<file path="config.mk">
export PLATFORM = ihp-sg13g2
export DESIGN_NAME = esc_quad_drv
export DESIGN_NICKNAME = d
export VERILOG_FILES = /design/src/rtl/esc_pkg.sv /design/src/rtl/esc_pwm_ch.sv /design/src/rtl/esc_quad_drv.sv
export SDC_FILE = /design/constraint.sdc
export NUM_CORES = 1
export LEC_CHECK = 0
export BUFFER_PORTS_ARGS = -buffer_cell sg13g2_buf_2
export CORE_UTILIZATION = 55
export DETAILED_ROUTE_END_ITERATION = 8
export GPL_ROUTABILITY_DRIVEN = 0
export PLACE_DENSITY = 0.74
export SLEW_MARGIN = 15
export SYNTH_ARGS = -nofsm -noshare
export SYNTH_HDL_FRONTEND = slang
export SYNTH_SLANG_ARGS = --single-unit
</file>
<file path="constraint.sdc">
create_clock -name clk -period 4.6 [get_ports clk]
set_clock_uncertainty 0.15 [all_clocks]
set_input_delay 0.69 -clock clk [delete_from_list [all_inputs] [get_ports clk]]
set_output_delay 0.69 -clock clk [all_outputs]
set_load 0.02 [all_outputs]
</file>
<file path="src/rtl/esc_pkg.sv">
// esc_pkg: shared types and channel indices for the quad ESC driver.
package esc_pkg;

    typedef logic [10:0] spd_t;

    typedef enum logic [1:0] {
        ARMING,
        RUN,
        FAILSAFE
    } esc_state_t;

    localparam int NUM_CH = 4;
    localparam int FRNT   = 0;
    localparam int BCK    = 1;
    localparam int LFT    = 2;
    localparam int RGHT   = 3;

endpackage

</file>
<file path="src/rtl/esc_pwm_ch.sv">
// esc_pwm_ch: one ESC channel -- active speed register, pulse width
// and registered period comparator.
module esc_pwm_ch
    import esc_pkg::*;
#(
    parameter int PERIOD_W  = 20,
    parameter int BASE_CLKS = 50000,
    parameter int SCALE     = 24
) (
    input  logic                clk,
    input  logic                rst_n,
    input  logic [PERIOD_W-1:0] cnt,
    input  logic                boundary,
    input  logic                load,
    input  logic                zero,
    input  logic [10:0]         new_spd,
    output logic                pwm
);

    spd_t                active_q;
    spd_t                active_d;
    logic                pwm_q;
    logic                pwm_d;
    logic [PERIOD_W-1:0] pulse;

    // Active speed only moves at a period boundary, so a pulse in
    // flight always finishes with the width it started with.
    always_comb begin
        active_d = active_q;
        if (boundary) begin
            if (zero) begin
                active_d = '0;
            end else if (load) begin
                active_d = new_spd;
            end
        end
        pulse = PERIOD_W'(BASE_CLKS)
              + PERIOD_W'(SCALE) * PERIOD_W'(active_q);
        pwm_d = (cnt < pulse);
    end

    always_ff @(posedge clk or negedge rst_n) begin
        if (!rst_n) begin
            active_q <= '0;
            pwm_q    <= 1'b0;
        end else begin
            active_q <= active_d;
            pwm_q    <= pwm_d;
        end
    end

    assign pwm = pwm_q;

endmodule

</file>
<file path="src/rtl/esc_quad_drv.sv">
// esc_quad_drv: four-channel ESC PWM driver with power-up arming
// and a command watchdog that falls back to minimum throttle.
module esc_quad_drv
    import esc_pkg::*;
#(
    parameter int PERIOD_W     = 20,
    parameter int BASE_CLKS    = 50000,
    parameter int SCALE        = 24,
    parameter int ARM_PERIODS  = 8,
    parameter int WDOG_PERIODS = 4
) (
    input  logic        clk,
    input  logic        rst_n,
    input  logic        wrt,
    input  logic [10:0] frnt_spd,
    input  logic [10:0] bck_spd,
    input  logic [10:0] lft_spd,
    input  logic [10:0] rght_spd,
    output logic        pwm_frnt,
    output logic        pwm_bck,
    output logic        pwm_lft,
    output logic        pwm_rght,
    output logic        armed,
    output logic        wdog_trip
);

    localparam int ARM_W  = $clog2(ARM_PERIODS + 1);
    localparam int WDOG_W = $clog2(WDOG_PERIODS + 1);

    localparam logic [PERIOD_W-1:0] CNT_MAX   = '1;
    localparam logic [ARM_W-1:0]    ARM_LAST  = ARM_W'(ARM_PERIODS - 1);
    localparam logic [WDOG_W-1:0]   WDOG_LAST = WDOG_W'(WDOG_PERIODS - 1);

    if (BASE_CLKS + SCALE * 2047 >= (1 << PERIOD_W)) begin : g_bad_cfg
        $error("esc_quad_drv: maximum pulse does not fit in the period");
    end

    esc_state_t             state_q;
    esc_state_t             state_d;
    logic [PERIOD_W-1:0]    cnt_q;
    logic [PERIOD_W-1:0]    cnt_d;
    spd_t [NUM_CH-1:0]      shadow_q;
    spd_t [NUM_CH-1:0]      shadow_d;
    logic                   fresh_q;
    logic                   fresh_d;
    logic [ARM_W-1:0]       arm_cnt_q;
    logic [ARM_W-1:0]       arm_cnt_d;
    logic [WDOG_W-1:0]      wdog_cnt_q;
    logic [WDOG_W-1:0]      wdog_cnt_d;
    logic                   armed_q;
    logic                   armed_d;
    logic                   wdog_trip_q;
    logic                   wdog_trip_d;

    logic                   boundary;
    logic                   cmd;
    logic                   load;
    logic                   zero;
    spd_t [NUM_CH-1:0]      port_spd;
    spd_t [NUM_CH-1:0]      new_spd;
    logic [NUM_CH-1:0]      pwm_v;

    always_comb begin
        port_spd[FRNT] = frnt_spd;
        port_spd[BCK]  = bck_spd;
        port_spd[LFT]  = lft_spd;
        port_spd[RGHT] = rght_spd;
    end

    // A write landing on the boundary cycle bypasses the shadow so
    // it takes effect in the very next period.
    always_comb begin
        boundary = (cnt_q == CNT_MAX);
        cmd      = fresh_q | wrt;
        new_spd  = wrt ? port_spd : shadow_q;
        cnt_d    = cnt_q + 1'b1;
        shadow_d = wrt ? port_spd : shadow_q;

        fresh_d = fresh_q;
        if (wrt) begin
            fresh_d = 1'b1;
        end else if (boundary) begin
            fresh_d = 1'b0;
        end
    end

    always_comb begin
        state_d     = state_q;
        arm_cnt_d   = arm_cnt_q;
        wdog_cnt_d  = wdog_cnt_q;
        armed_d     = armed_q;
        wdog_trip_d = wdog_trip_q;
        load        = 1'b0;
        zero        = 1'b0;

        if (boundary) begin
            unique case (state_q)
                ARMING: begin
                    zero      = 1'b1;
                    arm_cnt_d = arm_cnt_q + 1'b1;
                    if (arm_cnt_q == ARM_LAST) begin
                        state_d    = RUN;
                        armed_d    = 1'b1;
                        wdog_cnt_d = '0;
                    end
                end
                RUN: begin
                    if (cmd) begin
                        load       = 1'b1;
                        wdog_cnt_d = '0;
                    end else begin
                        wdog_cnt_d = wdog_cnt_q + 1'b1;
                        if (wdog_cnt_q == WDOG_LAST) begin
                            state_d     = FAILSAFE;
                            zero        = 1'b1;
                            wdog_trip_d = 1'b1;
                        end
                    end
                end
                FAILSAFE: begin
                    if (cmd) begin
                        load        = 1'b1;
                        wdog_trip_d = 1'b0;
                        wdog_cnt_d  = '0;
                        state_d     = RUN;
                    end else begin
                        zero = 1'b1;
                    end
                end
                default: begin
                    state_d = ARMING;
                end
            endcase
        end
    end

    always_ff @(posedge clk or negedge rst_n) begin
        if (!rst_n) begin
            state_q     <= ARMING;
            cnt_q       <= '0;
            shadow_q    <= '0;
            fresh_q     <= 1'b0;
            arm_cnt_q   <= '0;
            wdog_cnt_q  <= '0;
            armed_q     <= 1'b0;
            wdog_trip_q <= 1'b0;
        end else begin
            state_q     <= state_d;
            cnt_q       <= cnt_d;
            shadow_q    <= shadow_d;
            fresh_q     <= fresh_d;
            arm_cnt_q   <= arm_cnt_d;
            wdog_cnt_q  <= wdog_cnt_d;
            armed_q     <= armed_d;
            wdog_trip_q <= wdog_trip_d;
        end
    end

    for (genvar i = 0; i < NUM_CH; i++) begin : g_ch
        esc_pwm_ch #(
            .PERIOD_W  (PERIOD_W),
            .BASE_CLKS (BASE_CLKS),
            .SCALE     (SCALE)
        ) u_ch (
            .clk      (clk),
            .rst_n    (rst_n),
            .cnt      (cnt_q),
            .boundary (boundary),
            .load     (load),
            .zero     (zero),
            .new_spd  (new_spd[i]),
            .pwm      (pwm_v[i])
        );
    end

    assign pwm_frnt  = pwm_v[FRNT];
    assign pwm_bck   = pwm_v[BCK];
    assign pwm_lft   = pwm_v[LFT];
    assign pwm_rght  = pwm_v[RGHT];
    assign armed     = armed_q;
    assign wdog_trip = wdog_trip_q;

endmodule

</file>
# Word-level counts from Yosys, hierarchy flattened
# Index checks and enable logic that the tools add are counted.
totals:
  regBits: 124
  output_inout_bits: 6
op_classes:
  bitwise: 1
  multipliers: 4
  n_eq_ne: 9
  muxes: 32
  reduce_logical: 12
  addsub: 7
  magnitude_cmp: 4
op_table:
  columns: ["operator", "count"]
  rows:
  - ["two-way mux 11 bit", 8]
  - ["less-than comparator 20 bit", 4]
  - ["adder 16 x 16 -> 17 bit, first input constant", 4]
  - ["multiplier 2 x 11 -> 13 bit, first input constant", 4]
  - ["two-way mux 44 bit", 1]
  - ["adder 20 x 1 -> 20 bit, second input constant", 1]
  - ["equality test 20 bit, second input constant", 1]
  - ["two-way mux 1 bit", 12]
  - ["AND reduction 5 bit", 2]
  - ["two-way mux 3 bit", 3]
  - ["one-hot mux 3 bit (3 select lines)", 1]
  - ["two-way mux 2 bit", 4]
  - ["!= test 2 bit, second input constant", 4]
  - ["one-hot mux 2 bit (3 select lines)", 1]
  - ["nonzero test 2 bit", 3]
  - ["adder 4 x 1 -> 4 bit, second input constant", 1]
  - ["equality test 4 x 3 -> 1 bit, second input constant", 1]
  - ["AND reduction 2 bit", 2]
  - ["AND reduction 4 bit", 1]
  - ["adder 3 x 1 -> 3 bit, second input constant", 1]
  - ["equality test 3 x 2 -> 1 bit, second input constant", 1]
  - ["one-hot mux 1 bit (3 select lines)", 1]
  - ["AND reduction 3 bit", 1]
  - ["nonzero test 3 bit", 1]
  - ["other kinds (6)", 6]

# Depth between registers and ports, before layout
# Gate-level depths: netlist (run 1).
logic_depth:
  ltp_word: 7
  mapped_depth: 16

# Cells and area by module
# From an unflattened synthesis (run 1), not the netlist that was laid out.
hier_totals:
  cells_unflattened: 1287
  hier_area_um2: 17889.2
by_module_without_submodules:
  columns: ["module", "n_inst", "area_each_um2", "cells_each", "seq_area_each_um2"]
  rows:
  - ["esc_pwm_ch", 4, 3049.8, 263, 587.9]
  - ["esc_quad_drv", 1, 5689.9, 235, 3723.1]

# Worst setup path after synthesis (run 1)
# Ideal clock, no wire load.
synth_timing:
  path_kind: "register to register"
  startpoint: "register cnt_q[0]"
  endpoint: "register g_ch[1].u_ch.active_q[5]"
  path_slack_ps: 2374
  n_path_buf: 5
  period_less_slack_ps: 2226
  required_ps: 4333
  path_stages_with_launch: 16
  arrival_time_ps: 1959
  cell_sequence: "dfrbpq_1 > nand3_1 > nor3_2 > and3_1 > buf_2 > and4_1 > buf_4 > and4_1 > and4_2 > nand3_1 > buf_4 > nand3b_1 > buf_4 > buf_8 > nand2b_1 > nand2_1"
synth_via:
  elab_chain_cells: 4
synth_lines:
  columns: ["element", "line_no", "text"]
  rows:
  - ["start: declaration", "esc_quad_drv.sv:40", "logic [PERIOD_W-1:0] cnt_q;"]
  - ["start signal: assignment", "esc_quad_drv.sv:149", "cnt_q <= cnt_d;"]
  - ["equality test 20 bit *", "esc_quad_drv.sv:73", "boundary = (cnt_q == CNT_MAX);"]
  - ["two-way mux 1 bit", "esc_quad_drv.sv:96", "if (boundary) begin"]
  - ["nonzero test 2 bit (no line)", null, null]
  - ["AND reduction 2 bit (no line)", null, null]
  - ["end signal: assignment", "esc_pwm_ch.sv:47", "active_q <= active_d;"]
  - ["end: declaration", "esc_pwm_ch.sv:20", "spd_t active_q;"]
# Mark *: on every way between the ends. The rest lies on a longest branch, timed or not.
# A chain may end at the register's enable or synchronous reset.

# Worst setup path in the final report (run 1)
layout_timing:
  startpoint: "register g_ch[0].u_ch.active_q[5]"
  endpoint: "register g_ch[0].u_ch.pwm_q"
layout_via:
  elab_chain_cells: 3
layout_lines:
  columns: ["element", "line_no", "text"]
  rows:
  - ["start: declaration", "esc_pwm_ch.sv:20", null]
  - ["start signal: assignment", "esc_pwm_ch.sv:47", null]
  - ["multiplier 2 x 11 -> 13 bit", "esc_pwm_ch.sv:38", "+ PERIOD_W'(SCALE) * PERIOD_W'(active_q);"]
  - ["adder 16 x 16 -> 17 bit", "esc_pwm_ch.sv:38", null]
  - ["less-than comparator 20 bit", "esc_pwm_ch.sv:39", "pwm_d = (cnt < pulse);"]
  - ["net g_ch[0].u_ch.pwm_d", "esc_pwm_ch.sv:23", "logic pwm_d;"]
  - ["end signal: assignment", "esc_pwm_ch.sv:48", "pwm_q <= pwm_d;"]
  - ["end: declaration", "esc_pwm_ch.sv:22", "logic pwm_q;"]
# The timed path passes the listed nets, and every way through them passes these cells.

==> results by group, run 1 <==
Setup path
  • Nature of the critical path endpoint: register
  • Crit-path cells: buf_1 > buf_1 > inv_1 > a22oi_1 > a22oi_1 > xnor2_1 > nand3_1 > xnor2_1 > and2_1 > a221oi_1 > nand2_2 > a21oi_1 > a22oi_1 > nor4_2
  • Worst setup SP type: register
  • Max FO, Critical Path: 7
  • Crit-path leading delay family: compound AO/OA/AOI/OAI gates
  • R2R Setup Slk: 1.80 ns
  • CP Class: reg2reg
  • Top cell by count, worst path: a22oi_1
  • CP required: 4.68 ns
  • Critical path's slowest cell: nand3_1
  • CP max stage delay: 0.30 ns
  • CP arrival: 2.88 ns
  • WP buf/inv: 3

Pwr
  • Leak pwr: 811 nW
  • Switching pwr: 451 µW
  • Clock power share: 48.0%
  • Cell Pwr Density: 168 mW/mm²
  • Worst vdd ir: 4010 µV
  • Internal: 2.55 mW
  • Seq pwr share: 49.6%
  • Sw Ratio: 15.0%
  • Logic pwr share: 2.3%

Clocking
  • CTS Sinks: 124
  • Hold buffers post-CTS: 0
  • TritonCTS clock tree: built
  • Post-CTS sizing: 0
  • Num CTS Buffers: 49
  • Clk buf depth: 3
  • Post-CTS Setup Bufs: 0
  • Max H-tree Level: 5
  • Clk root buf: buf_8
  • Skew-Pair Late Insertion Delay: 0.37 ns
  • Clock Pin Slew Worst Setup and Hold Paths: 0.02 ns

Finish
  • Commonest non-fill, non-tap cell in the layout: nand2_1
  • Final Net Count: 1288
  • Commonest non-fill, non-tap cells in the layout: nand2_1, dfrbpq_1, buf_1, nor2_1, o21ai_1
  • Antenna diodes: 0
  • P&R area growth vs syn: 10.6%
  • Design Area, Final: 0.0179 mm²
  • Final Non-Filler Cells: 1243
  • Layout cell share with drive strength beyond 1: 8.93%

Timing
  • Max-fanout violation count: 1
  • Setup TNS: 0 ns
  • Fin crit share: 60.9%
  • Final min period: 2.80 ns
  • Endpoints failing setup: 0
  • Actual slew at the worst max-slew pin: 0.408 ns
  • F_max: 0.357 GHz
  • Hold Worst Slack: 0.131 ns
  • Final hold vios: 0
  • Max-slew headroom: 83.7%
  • Final Max Tran Viols: 0
  • RSZ-0062 raised after global routing: false

Route
  • Metal4 wire length: 742 µm
  • ANT nets after route: 0
  • Detailed Route Iter0 Violations: 476
  • Routed vias: 7856
  • Final Routed Wirelength: 29000 µm
  • Metal3 WL post-DR: 12800 µm
  • DRC: 0
  • Wirelength per Cell: 23.3 µm
  • Via/cell ratio: 6.32
  • Top Metal Used: Metal5
  • Drt pass-1 iters: 4
  • Routed Metal2 length: 15400 µm

Logic synthesis
  • Synth area leader: dfrbpq_1
  • Yosys top cell area share: 37.5%
  • Post-synthesis sequential area ratio: 37.5%
  • Mapped Avg Cell Area: 14.2 µm²
  • Netlist cell types: 35
  • Syn. warnings: 1
  • #FFs+latches synth: 124
  • Synth Instances: 1144
  • Mapped cell area: 0.0162 mm²
  • Post-Syn Nets: 1191
  • Leading post-synthesis cells by cell area: dfrbpq_1, nand2_1, mux2_1

Placed design
  • Placed cells: 1190
  • Dpl cell area: 0.0164 mm²
  • IO Port Bufs: 52
  • Post-DP HPWL: 22200 µm

Floorplanning
  • Die height: 207 µm
  • Core Area: 0.0291 mm²
  • # rows: 45
  • # IOs: 53
  • Tap cells: 0
  • Initial Utilization: 55.6%
  • Die W: 207 µm
  • Die Area: 0.0427 mm²

Global route
  • Vias in the first global route: 7949
  • Gr ovfl total: 0
  • GRT Total Usage: 9.38%
  • First-pass GRT wire length: 47900 µm
  • Largest net degree at the start of global routing: 17
  • Initial antenna violation count: 0

Job
  • Maxcap violations: 0

Outcome
  • Status: complete, but fails checks
  • Violated checks: max-fanout violations

Hold path
  • Worst min path class: reg2reg
[power by group through the flow]
| stage | Clock [mW] | Sequential [mW] | Combinational, mW |
|---|---|---|---|
| after detailed placement | 0 | 1.50 | 0.0711 |
| after floorplan | 0 | 1.50 | 0.0333 |
| after CTS | 1.46 | 1.49 | 0.0721 |
| final | 1.44 | 1.49 | 0.0705 |
| after global routing | 1.51 | 1.49 | 0.0783 |
| after global placement | 0 | 1.50 | 0.0711 |
[routing by layer]
| metal | vias up | track usage (%) |
|---|---|---|
| Metal1 | 4199 | - |
| Metal3 | 127 | 14.8 |
| Metal5 | - | 0 |
| Metal4 | 2 | 0.208 |
| Metal2 | 3528 | 23.4 |
[state kept, by name (all words and copies together) (netlist names)]
| name | flops |
|---|---|
| cnt_q | 20 |
| g_ch.u_ch.active_q | 44 |
| state_q | 2 |
| shadow_q | 44 |
| fresh_q | 1 |
| arm_cnt_q | 4 |
| wdog_trip | 1 |
| armed | 1 |
| wdog_cnt_q | 3 |
| g_ch.u_ch.pwm | 4 |
[per-stage QoR]
| step | power [mW] | setup slack (ns) | utilization, % |
|---|---|---|---|
| floorplan | 1.53 | 2.37 | - |
| global placement | 1.57 | 1.89 | 56.3 |
| detailed placement | 1.57 | 1.81 | 56.3 |
| CTS | 3.02 | 1.80 | 61.5 |
| global route | 3.08 | 1.49 | 61.5 |
| finish | 3.00 | 1.80 | 61.5 |
[layout make-up]
type                    count  area [µm²]
repair buffers            152        1200
inverters                  34         187
clock inverters             4        21.8
multi-input cells         880        8940
flip-flops and latches    124        6070
fillers                  1556       11200
clock buffers              49        1500
[path summary, 6_finish.rpt]
kind,to,startpoint,cells after the start
max,g_ch[0].u_ch.pwm$_DFF_PN0_,g_ch[0].u_ch.active_q[5]$_DFFE_PN0P_,14
min,g_ch[2].u_ch.active_q[9]$_DFFE_PN0P_,g_ch[2].u_ch.active_q[9]$_DFFE_PN0P_,2
max reg2reg,g_ch[0].u_ch.pwm$_DFF_PN0_,g_ch[0].u_ch.active_q[5]$_DFFE_PN0P_,14
min reg2reg,g_ch[2].u_ch.active_q[9]$_DFFE_PN0P_,g_ch[2].u_ch.active_q[9]$_DFFE_PN0P_,2
max in group asynchronous,cnt_q[8]$_DFF_PN0_,rst_n,5
min in group asynchronous,wdog_trip$_DFFE_PN0P_,rst_n,1
[worst reg2reg max path, stage by stage (launching register included)]
cell,delay (ns)
dfrbpq_1,0.19
buf_1,0.15
buf_1,0.18
inv_1,0.11
a22oi_1,0.17
a22oi_1,0.19
xnor2_1,0.29
nand3_1,0.31
xnor2_1,0.20
and2_1,0.10
a221oi_1,0.23
nand2_2,0.09
a21oi_1,0.08
a22oi_1,0.09
nor4_2,0.14
[Yosys cell counts]
master	n
nor4_1	12
xor2_1	10
buf_4	9
a22oi_1	39
buf_1	74
a21o_1	30
nand3b_1	7
and3_1	17
or2_1	9
and4_2	1
a21oi_1	63
nor4_2	1
xnor2_1	55
nand4_1	18
or3_1	4
dfrbpq_1	124
and2_1	26
a221oi_1	22
or4_1	2
nor2_2	1
o21ai_1	78
nor2_1	90
inv_2	1
nand3_1	47
and4_1	9
nand2b_1	75
nor2b_1	25
nor3_2	2
buf_2	14
inv_1	33
nand2_1	161
mux2_1	55
nor3_1	18
nand2_2	3
buf_8	9
[kinds of logic (layout without fill, tap and decap cells)]
logic type | count (synthesis) | after routing | share of synthesized area, %
simple gates | 528 | 528 | 28.3
compound gates | 232 | 232 | 14.8
buf+inv | 140 | 239 | 7.37
flops | 124 | 124 | 37.5
xor+xnor | 65 | 65 | 5.82
mux | 55 | 55 | 6.16
Note: power is estimated with default switching activity, not from simulation.
==> inputs of run 2 (changes only) <==
Clock period 4.6 ns to 2.7 ns, I/O delays scaled along.
==> results by group, run 2 (synthesis gave the netlist of run 1 again) <==
Pwr
  • Seq pwr share: 49.6% (about the same)
  • Logic pwr share: 2.3% (about the same)
  • Worst vdd ir: 5160 µV (was 4010 µV)
  • Clock power share: 48.1% (was 48.0%)
  • Sw Ratio: 15.1% (was 15.0%)
  • Switching pwr: 775 µW (was 451 µW)
  • Leak pwr: 803 nW (was 811 nW)
  • Internal: 4.35 mW (was 2.55 mW)
  • Cell Pwr Density: 284 mW/mm² (was 168 mW/mm²)

Finish
  • Multi-input gate area: 0.00895 mm² (was 0.00894 mm²)
  • Commonest non-fill, non-tap cells in the layout: nand2_1, dfrbpq_1, buf_1, nor2_1, o21ai_1 (unchanged)
  • Commonest non-fill, non-tap cell in the layout: nand2_1 (unchanged)
  • Biggest regs: g_ch.u_ch.active_q (44), shadow_q (44), cnt_q (20) (unchanged)
  • P&R area growth vs syn: 11.5% (was 10.6%)
  • Antenna diodes: 0 (unchanged)
  • Fillcell total: 1539 (was 1556)
  • Reg area: 0.00607 mm² (unchanged)
  • Final Net Count: 1303 (was 1288)
  • Layout cell share with drive strength beyond 1: 9.62% (was 8.93%)

Setup path
  • CP required: 2.80 ns (was 4.68 ns)
  • CP arrival: 2.59 ns (was 2.88 ns)
  • Max FO, Critical Path: 8 (was 7)
  • Worst setup SP type: register (unchanged)
  • CP Class: reg2reg (unchanged)
  • Nature of the critical path endpoint: register (unchanged)

Clocking
  • CTS Sinks: 124 (unchanged)
  • Num CTS Buffers: 49 (unchanged)
  • Clk root buf: buf_8 (unchanged)
  • Skew-Pair Late Insertion Delay: 0.37 ns (about the same)
  • TritonCTS clock tree: built (unchanged)
  • Clock Pin Slew Worst Setup and Hold Paths: 0.03 ns (was 0.02 ns)
  • Clk buf depth: 3 (unchanged)
  • Max H-tree Level: 5 (unchanged)

Floorplanning
  • Die height: 207 µm (unchanged)
  • Tap cells: 0 (unchanged)
  • Initial Utilization: 55.6% (unchanged)
  • # IOs: 53 (unchanged)
  • Die Area: 0.0427 mm² (unchanged)
  • Die W: 207 µm (unchanged)
  • Core Area: 0.0291 mm² (unchanged)
  • # rows: 45 (unchanged)

Route
  • Final Routed Wirelength: 29000 µm (about the same)
  • Detailed Route Iter0 Violations: 541 (was 476)
  • Drt pass-1 iters: 6 (was 4)
  • ANT nets after route: 0 (unchanged)
  • Wirelength per Cell: 23.1 µm (was 23.3 µm)
  • Routed vias: 8005 (was 7856)
  • DRC: 0 (unchanged)
  • Via/cell ratio: 6.36 (was 6.32)

Global route
  • First-pass GRT wire length: 48200 µm (was 47900 µm)
  • Gr ovfl total: 0 (unchanged)
  • GRT Total Usage: 9.36% (was 9.38%)
  • Largest net degree at the start of global routing: 17 (unchanged)
  • Initial antenna violation count: 0 (unchanged)
  • Vias in the first global route: 8012 (was 7949)

Placed design
  • IO Port Bufs: 52 (unchanged)
  • Post-DP HPWL: 21900 µm (was 22200 µm)
  • Post-Place Worst Slack: 0.175 ns (was 1.81 ns)

Timing
  • Endpoints failing setup: 0 (unchanged)
  • Max-slew headroom: 87.7% (was 83.7%)
  • RSZ-0062 raised after global routing: true (was false)
  • Final hold vios: 0 (unchanged)
  • Max-fanout violation count: 1 (unchanged)
  • Worst setup margin: 0.208 ns (was 1.80 ns)
  • Actual slew at the worst max-slew pin: 0.308 ns (was 0.408 ns)
  • F_max: 0.401 GHz (was 0.357 GHz)
  • Final min period: 2.49 ns (was 2.80 ns)
  • Fin crit share: 92.3% (was 60.9%)
  • Final Max Tran Viols: 0 (unchanged)
  • Setup TNS: 0 ns (unchanged)

Hold path
  • Worst min path class: in2reg (was reg2reg)

Outcome
  • Violated checks: max-fanout violations (unchanged)
  • Status: complete, but fails checks (unchanged)

Job
  • Maxcap violations: 0 (unchanged)
[run 2: cell types whose count changed in the layout (fill, tap and decap cells not counted), sizes merged]
cell  before  now
buf      201  216
[run 2: cell type report]
| class | instances | area share [%] |
|---|---|---|
| clock inverters | 4 | 0.121 |
| repair buffers | 167 | 7.36 |
| clock buffers | 49 | 8.33 |
| inverters | 34 | 1.03 |
| flip-flops and latches | 124 | 33.6 |
| multi-input cells | 880 | 49.5 |
[run 2: what timing repair did]
action,CTS,global route
endpoints found under the hold margin,0,0
setup buffers,0,2
resized for setup,0,1
setup endpoints to repair,0,19
hold buffers,0,0
[run 2: final timing paths]
| check | from | end | slack [ns] | cells past startpoint |
|---|---|---|---|---|
| worst max-delay path | cnt_q[0]$_DFF_PN0_ | g_ch[1].u_ch.active_q[7]$_DFFE_PN0P_ | 0.21 | 13 |
| worst min-delay path | frnt_spd[6] | shadow_q[6]$_DFF_PN0_ | 0.09 | 2 |
| worst max register to register | cnt_q[0]$_DFF_PN0_ | g_ch[1].u_ch.active_q[7]$_DFFE_PN0P_ | 0.21 | 13 |
| worst min register to register | armed$_DFFE_PN0P_ | armed$_DFFE_PN0P_ | 0.13 | 1 |
| max in group asynchronous | rst_n | g_ch[2].u_ch.active_q[4]$_DFFE_PN0P_ | 1.55 | 4 |
| min in group asynchronous | rst_n | cnt_q[8]$_DFF_PN0_ | 0.31 | 2 |
[run 2: critical path, stage by stage (launching register included)]
cell      delay [ns]
dfrbpq_1        0.23
nand3_1         0.14
nor3_2          0.16
and3_1          0.19
and4_1          0.24
and4_1          0.22
and4_2          0.23
nand3_1         0.15
nand3b_1        0.16
buf_4           0.13
buf_1           0.08
buf_1           0.13
nand2b_1        0.12
nand2_1         0.04
[run 2: power groups by stage]
stage | clock network, mW | registers [mW] | logic [mW]
2_1_floorplan | 0 | 2.55 | 0.0566
3_3_place_gp | 0 | 2.56 | 0.120
3_5_place_dp | 0 | 2.56 | 0.121
4_1_cts | 2.49 | 2.54 | 0.123
5_1_grt | 2.59 | 2.54 | 0.133
6_report | 2.46 | 2.54 | 0.120
[run 2: layer usage]
| metal | global-route usage, % | wire length [µm] |
|---|---|---|
| Metal5 | 0 | 39 |
| Metal4 | 0.198 | 973 |
| Metal3 | 14.9 | 12700 |
| Metal2 | 23.2 | 15200 |
[run 2: per-stage QoR]
| stage | cells | utilization, % | power, mW | instance area, µm² | hold WS, ns |
|---|---|---|---|---|---|
| after floorplan | 1144 | - | 2.61 | 16200 | 0.110 |
| after global placement | 1202 | 56.6 | 2.68 | 16500 | 0.119 |
| after detailed placement | 1203 | 56.7 | 2.68 | 16500 | 0.126 |
| after CTS | 1256 | 61.9 | 5.16 | 18000 | 0.0529 |
| after global routing | 1258 | 62.0 | 5.26 | 18100 | 0.0540 |
| final | 1258 | 62.0 | 5.12 | 18100 | 0.0947 |
==> inputs of run 3 (changes only) <==
Settings changed: CORE_MARGIN from default to 20.
==> results by group, run 3 (synthesis gave the netlist of run 1 again) <==
Outcome
  • Status: complete, but fails checks (unchanged)
  • Violated checks: max-fanout violations (unchanged)

Timing
  • RSZ-0062 raised after global routing: false (was true)
  • Worst setup margin: 0.145 ns (was 0.208 ns)
  • Hold Worst Slack: 0.0908 ns (was 0.0947 ns)
  • Final Max Tran Viols: 0 (unchanged)
  • Fin crit share: 94.6% (was 92.3%)
  • Final min period: 2.55 ns (was 2.49 ns)
  • F_max: 0.391 GHz (was 0.401 GHz)
  • Final hold vios: 0 (unchanged)
  • Max-fanout violation count: 1 (unchanged)
  • Max-slew headroom: 88.1% (was 87.7%)
  • Setup TNS: 0 ns (unchanged)
  • Endpoints failing setup: 0 (unchanged)
  • Actual slew at the worst max-slew pin: 0.299 ns (was 0.308 ns)

Route
  • DRC: 0 (unchanged)
  • Final Routed Wirelength: 28600 µm (was 29000 µm)
  • Routed vias: 7822 (was 8005)
  • ANT nets after route: 0 (unchanged)
  • Wirelength per Cell: 22.8 µm (was 23.1 µm)
  • Drt pass-1 iters: 4 (was 6)
  • Detailed Route Iter0 Violations: 361 (was 541)
  • Via/cell ratio: 6.24 (was 6.36)

Global route
  • Initial antenna violation count: 0 (unchanged)
  • Largest net degree at the start of global routing: 17 (unchanged)
  • Gr ovfl total: 0 (unchanged)
  • GRT Total Usage: 8.53% (was 9.36%)
  • First-pass GRT wire length: 45900 µm (was 48200 µm)
  • Vias in the first global route: 7557 (was 8012)

Floorplanning
  • Initial Utilization: 56.9% (was 55.6%)
  • # IOs: 53 (unchanged)
  • Die Area: 0.0448 mm² (was 0.0427 mm²)
  • # rows: 44 (was 45)
  • Core Area: 0.0285 mm² (was 0.0291 mm²)
  • Tap cells: 0 (unchanged)
  • Die height: 212 µm (was 207 µm)
  • Die W: 212 µm (was 207 µm)

Setup path
  • CP required: 2.80 ns (about the same)
  • Crit-path leading delay family: simple AND/OR/NAND/NOR gates (unchanged)
  • CP Class: reg2reg (unchanged)
  • Critical path's slowest cell: and4_1 (unchanged)
  • Crit Reg-Reg Startpoint: cnt_q[0]$_DFF_PN0_ (unchanged)
  • Nature of the critical path endpoint: register (unchanged)
  • Reg2reg path depth: 12 (was 13)
  • CP max stage delay: 0.25 ns (was 0.24 ns)
  • WP buf/inv: 2 (was 3)
  • Worst setup SP type: register (unchanged)
  • Crit-path cells: nand3_1 > nor3_2 > and3_1 > and4_1 > and4_1 > and4_2 > nand3_1 > nand3b_1 > buf_1 > buf_1 > nand2b_1 > nand2_1 (was nand3_1 > nor3_2 > and3_1 > and4_1 > and4_1 > and4_2 > nand3_1 > nand3b_1 > buf_4 > buf_1 > buf_1 > nand2b_1 > nand2_1)
  • Max FO, Critical Path: 8 (unchanged)
  • R2R Setup Slk: 0.15 ns (was 0.21 ns)
  • CP arrival: 2.65 ns (was 2.59 ns)
  • Worst R2R End: g_ch[2].u_ch.active_q[4]$_DFFE_PN0P_ (was g_ch[1].u_ch.active_q[7]$_DFFE_PN0P_)

Placed design
  • Post-Place Worst Slack: 0.203 ns (was 0.175 ns)
  • Post-DP HPWL: 21700 µm (was 21900 µm)
  • Dpl cell area: 0.0165 mm² (about the same)
  • IO Port Bufs: 52 (unchanged)

Clocking
  • TritonCTS clock tree: built (unchanged)
  • Clock Pin Slew Worst Setup and Hold Paths: 0.02 ns (was 0.03 ns)
  • Clk buf depth: 3 (unchanged)
  • Hold buffers post-CTS: 0 (unchanged)
  • Num CTS Buffers: 49 (unchanged)
  • Skew-Pair Late Insertion Delay: 0.37 ns (about the same)
  • Clk root buf: buf_8 (unchanged)
  • Post-CTS sizing: 0 (unchanged)
  • CTS Sinks: 124 (unchanged)
  • Max H-tree Level: 5 (unchanged)
  • Post-CTS Setup Bufs: 0 (unchanged)

Pwr
  • Leak pwr: 765 nW (was 803 nW)
  • Cell Pwr Density: 283 mW/mm² (was 284 mW/mm²)
  • Worst vdd ir: 6820 µV (was 5160 µV)

Finish
  • Final core utilization: 63.2% (was 62.0%)
  • P&R area growth vs syn: 11.1% (was 11.5%)
  • Design Area, Final: 0.0180 mm² (was 0.0181 mm²)
  • Layout cell share with drive strength beyond 1: 9.26% (was 9.62%)
  • Antenna diodes: 0 (unchanged)
  • Biggest regs: g_ch.u_ch.active_q (44), shadow_q (44), cnt_q (20) (unchanged)
  • Final Net Count: 1298 (was 1303)
  • Commonest non-fill, non-tap cells in the layout: nand2_1, dfrbpq_1, buf_1, nor2_1, o21ai_1 (unchanged)
  • Commonest non-fill, non-tap cell in the layout: nand2_1 (unchanged)

Hold path
  • Hold path cells: 2 (unchanged)
  • Sink of the worst hold path: shadow_q[39]$_DFF_PN0_ (was shadow_q[6]$_DFF_PN0_)
  • Worst min path class: in2reg (unchanged)
  • Worst Hold Launch: rght_spd[6] (was frnt_spd[6])

Job
  • Maxcap violations: 0 (unchanged)
==> run 3: cell types whose count changed in the layout (fill, tap and decap cells not counted), sizes merged <==
cell  previous run  this run
buf            216       211
==> run 3: metal layers <==
metal | share of wire (%) | global-route usage [%] | wire, µm | up-vias
Metal1 | - | - | - | 4224
Metal2 | 54 | 21.7 | 15400 | 3453
Metal3 | 43 | 13.3 | 12400 | 145
Metal4 | 2.6 | 0.0396 | 757 | 0
Metal5 | 0 | 0 | 0 | -
==> run 3: how the worst max path moves through the flow <==
| stage | startpoint | to | cells past startpoint |
|---|---|---|---|
| after global placement | cnt_q[0]$_DFF_PN0_ | g_ch[2].u_ch.active_q[4]$_DFFE_PN0P_ | 12 |
| final | cnt_q[0]$_DFF_PN0_ | g_ch[2].u_ch.active_q[4]$_DFFE_PN0P_ | 12 |
| after detailed placement | cnt_q[0]$_DFF_PN0_ | g_ch[2].u_ch.active_q[3]$_DFFE_PN0P_ | 12 |
| after CTS | cnt_q[0]$_DFF_PN0_ | g_ch[2].u_ch.active_q[4]$_DFFE_PN0P_ | 12 |
| after global routing | cnt_q[0]$_DFF_PN0_ | g_ch[2].u_ch.active_q[4]$_DFFE_PN0P_ | 12 |
| after floorplan | cnt_q[0]$_DFF_PN0_ | g_ch[3].u_ch.active_q[5]$_DFFE_PN0P_ | 15 |
==> run 3: layout make-up <==
cell class,instances,area [µm²]
Sequential cell,124,6070
Fill cell,1496,10500
Timing Repair Buffer,162,1280
Clock buffer,49,1500
Clock inverter,4,21.8
Inverter,34,187
Multi-Input combinational cell,880,8940
==> run 3: worst reg2reg max path, delay by kind of cell, from the launching register on <==
family / cells / stage delay [ns]
AND/OR/NAND/NOR: 10 / 1.75
flip-flops: 1 / 0.23
buffers and inverters: 2 / 0.33
==> run 3: where the power goes <==
group / total [mW] / internal (mW) / switching, mW
Clock: 2.44 / 1.76 / 0.687
Combinational: 0.120 / 0.0614 / 0.0585
Sequential: 2.54 / 2.53 / 0.00981
Total: 5.10 / 4.35 / 0.755
==> run 3: stage by stage <==
step                total power [mW]  cells
global route                    5.24   1253
CTS                             5.13   1253
floorplan                       2.61   1144
global placement                2.67   1200
finish                          5.10   1253
detailed placement              2.68   1200
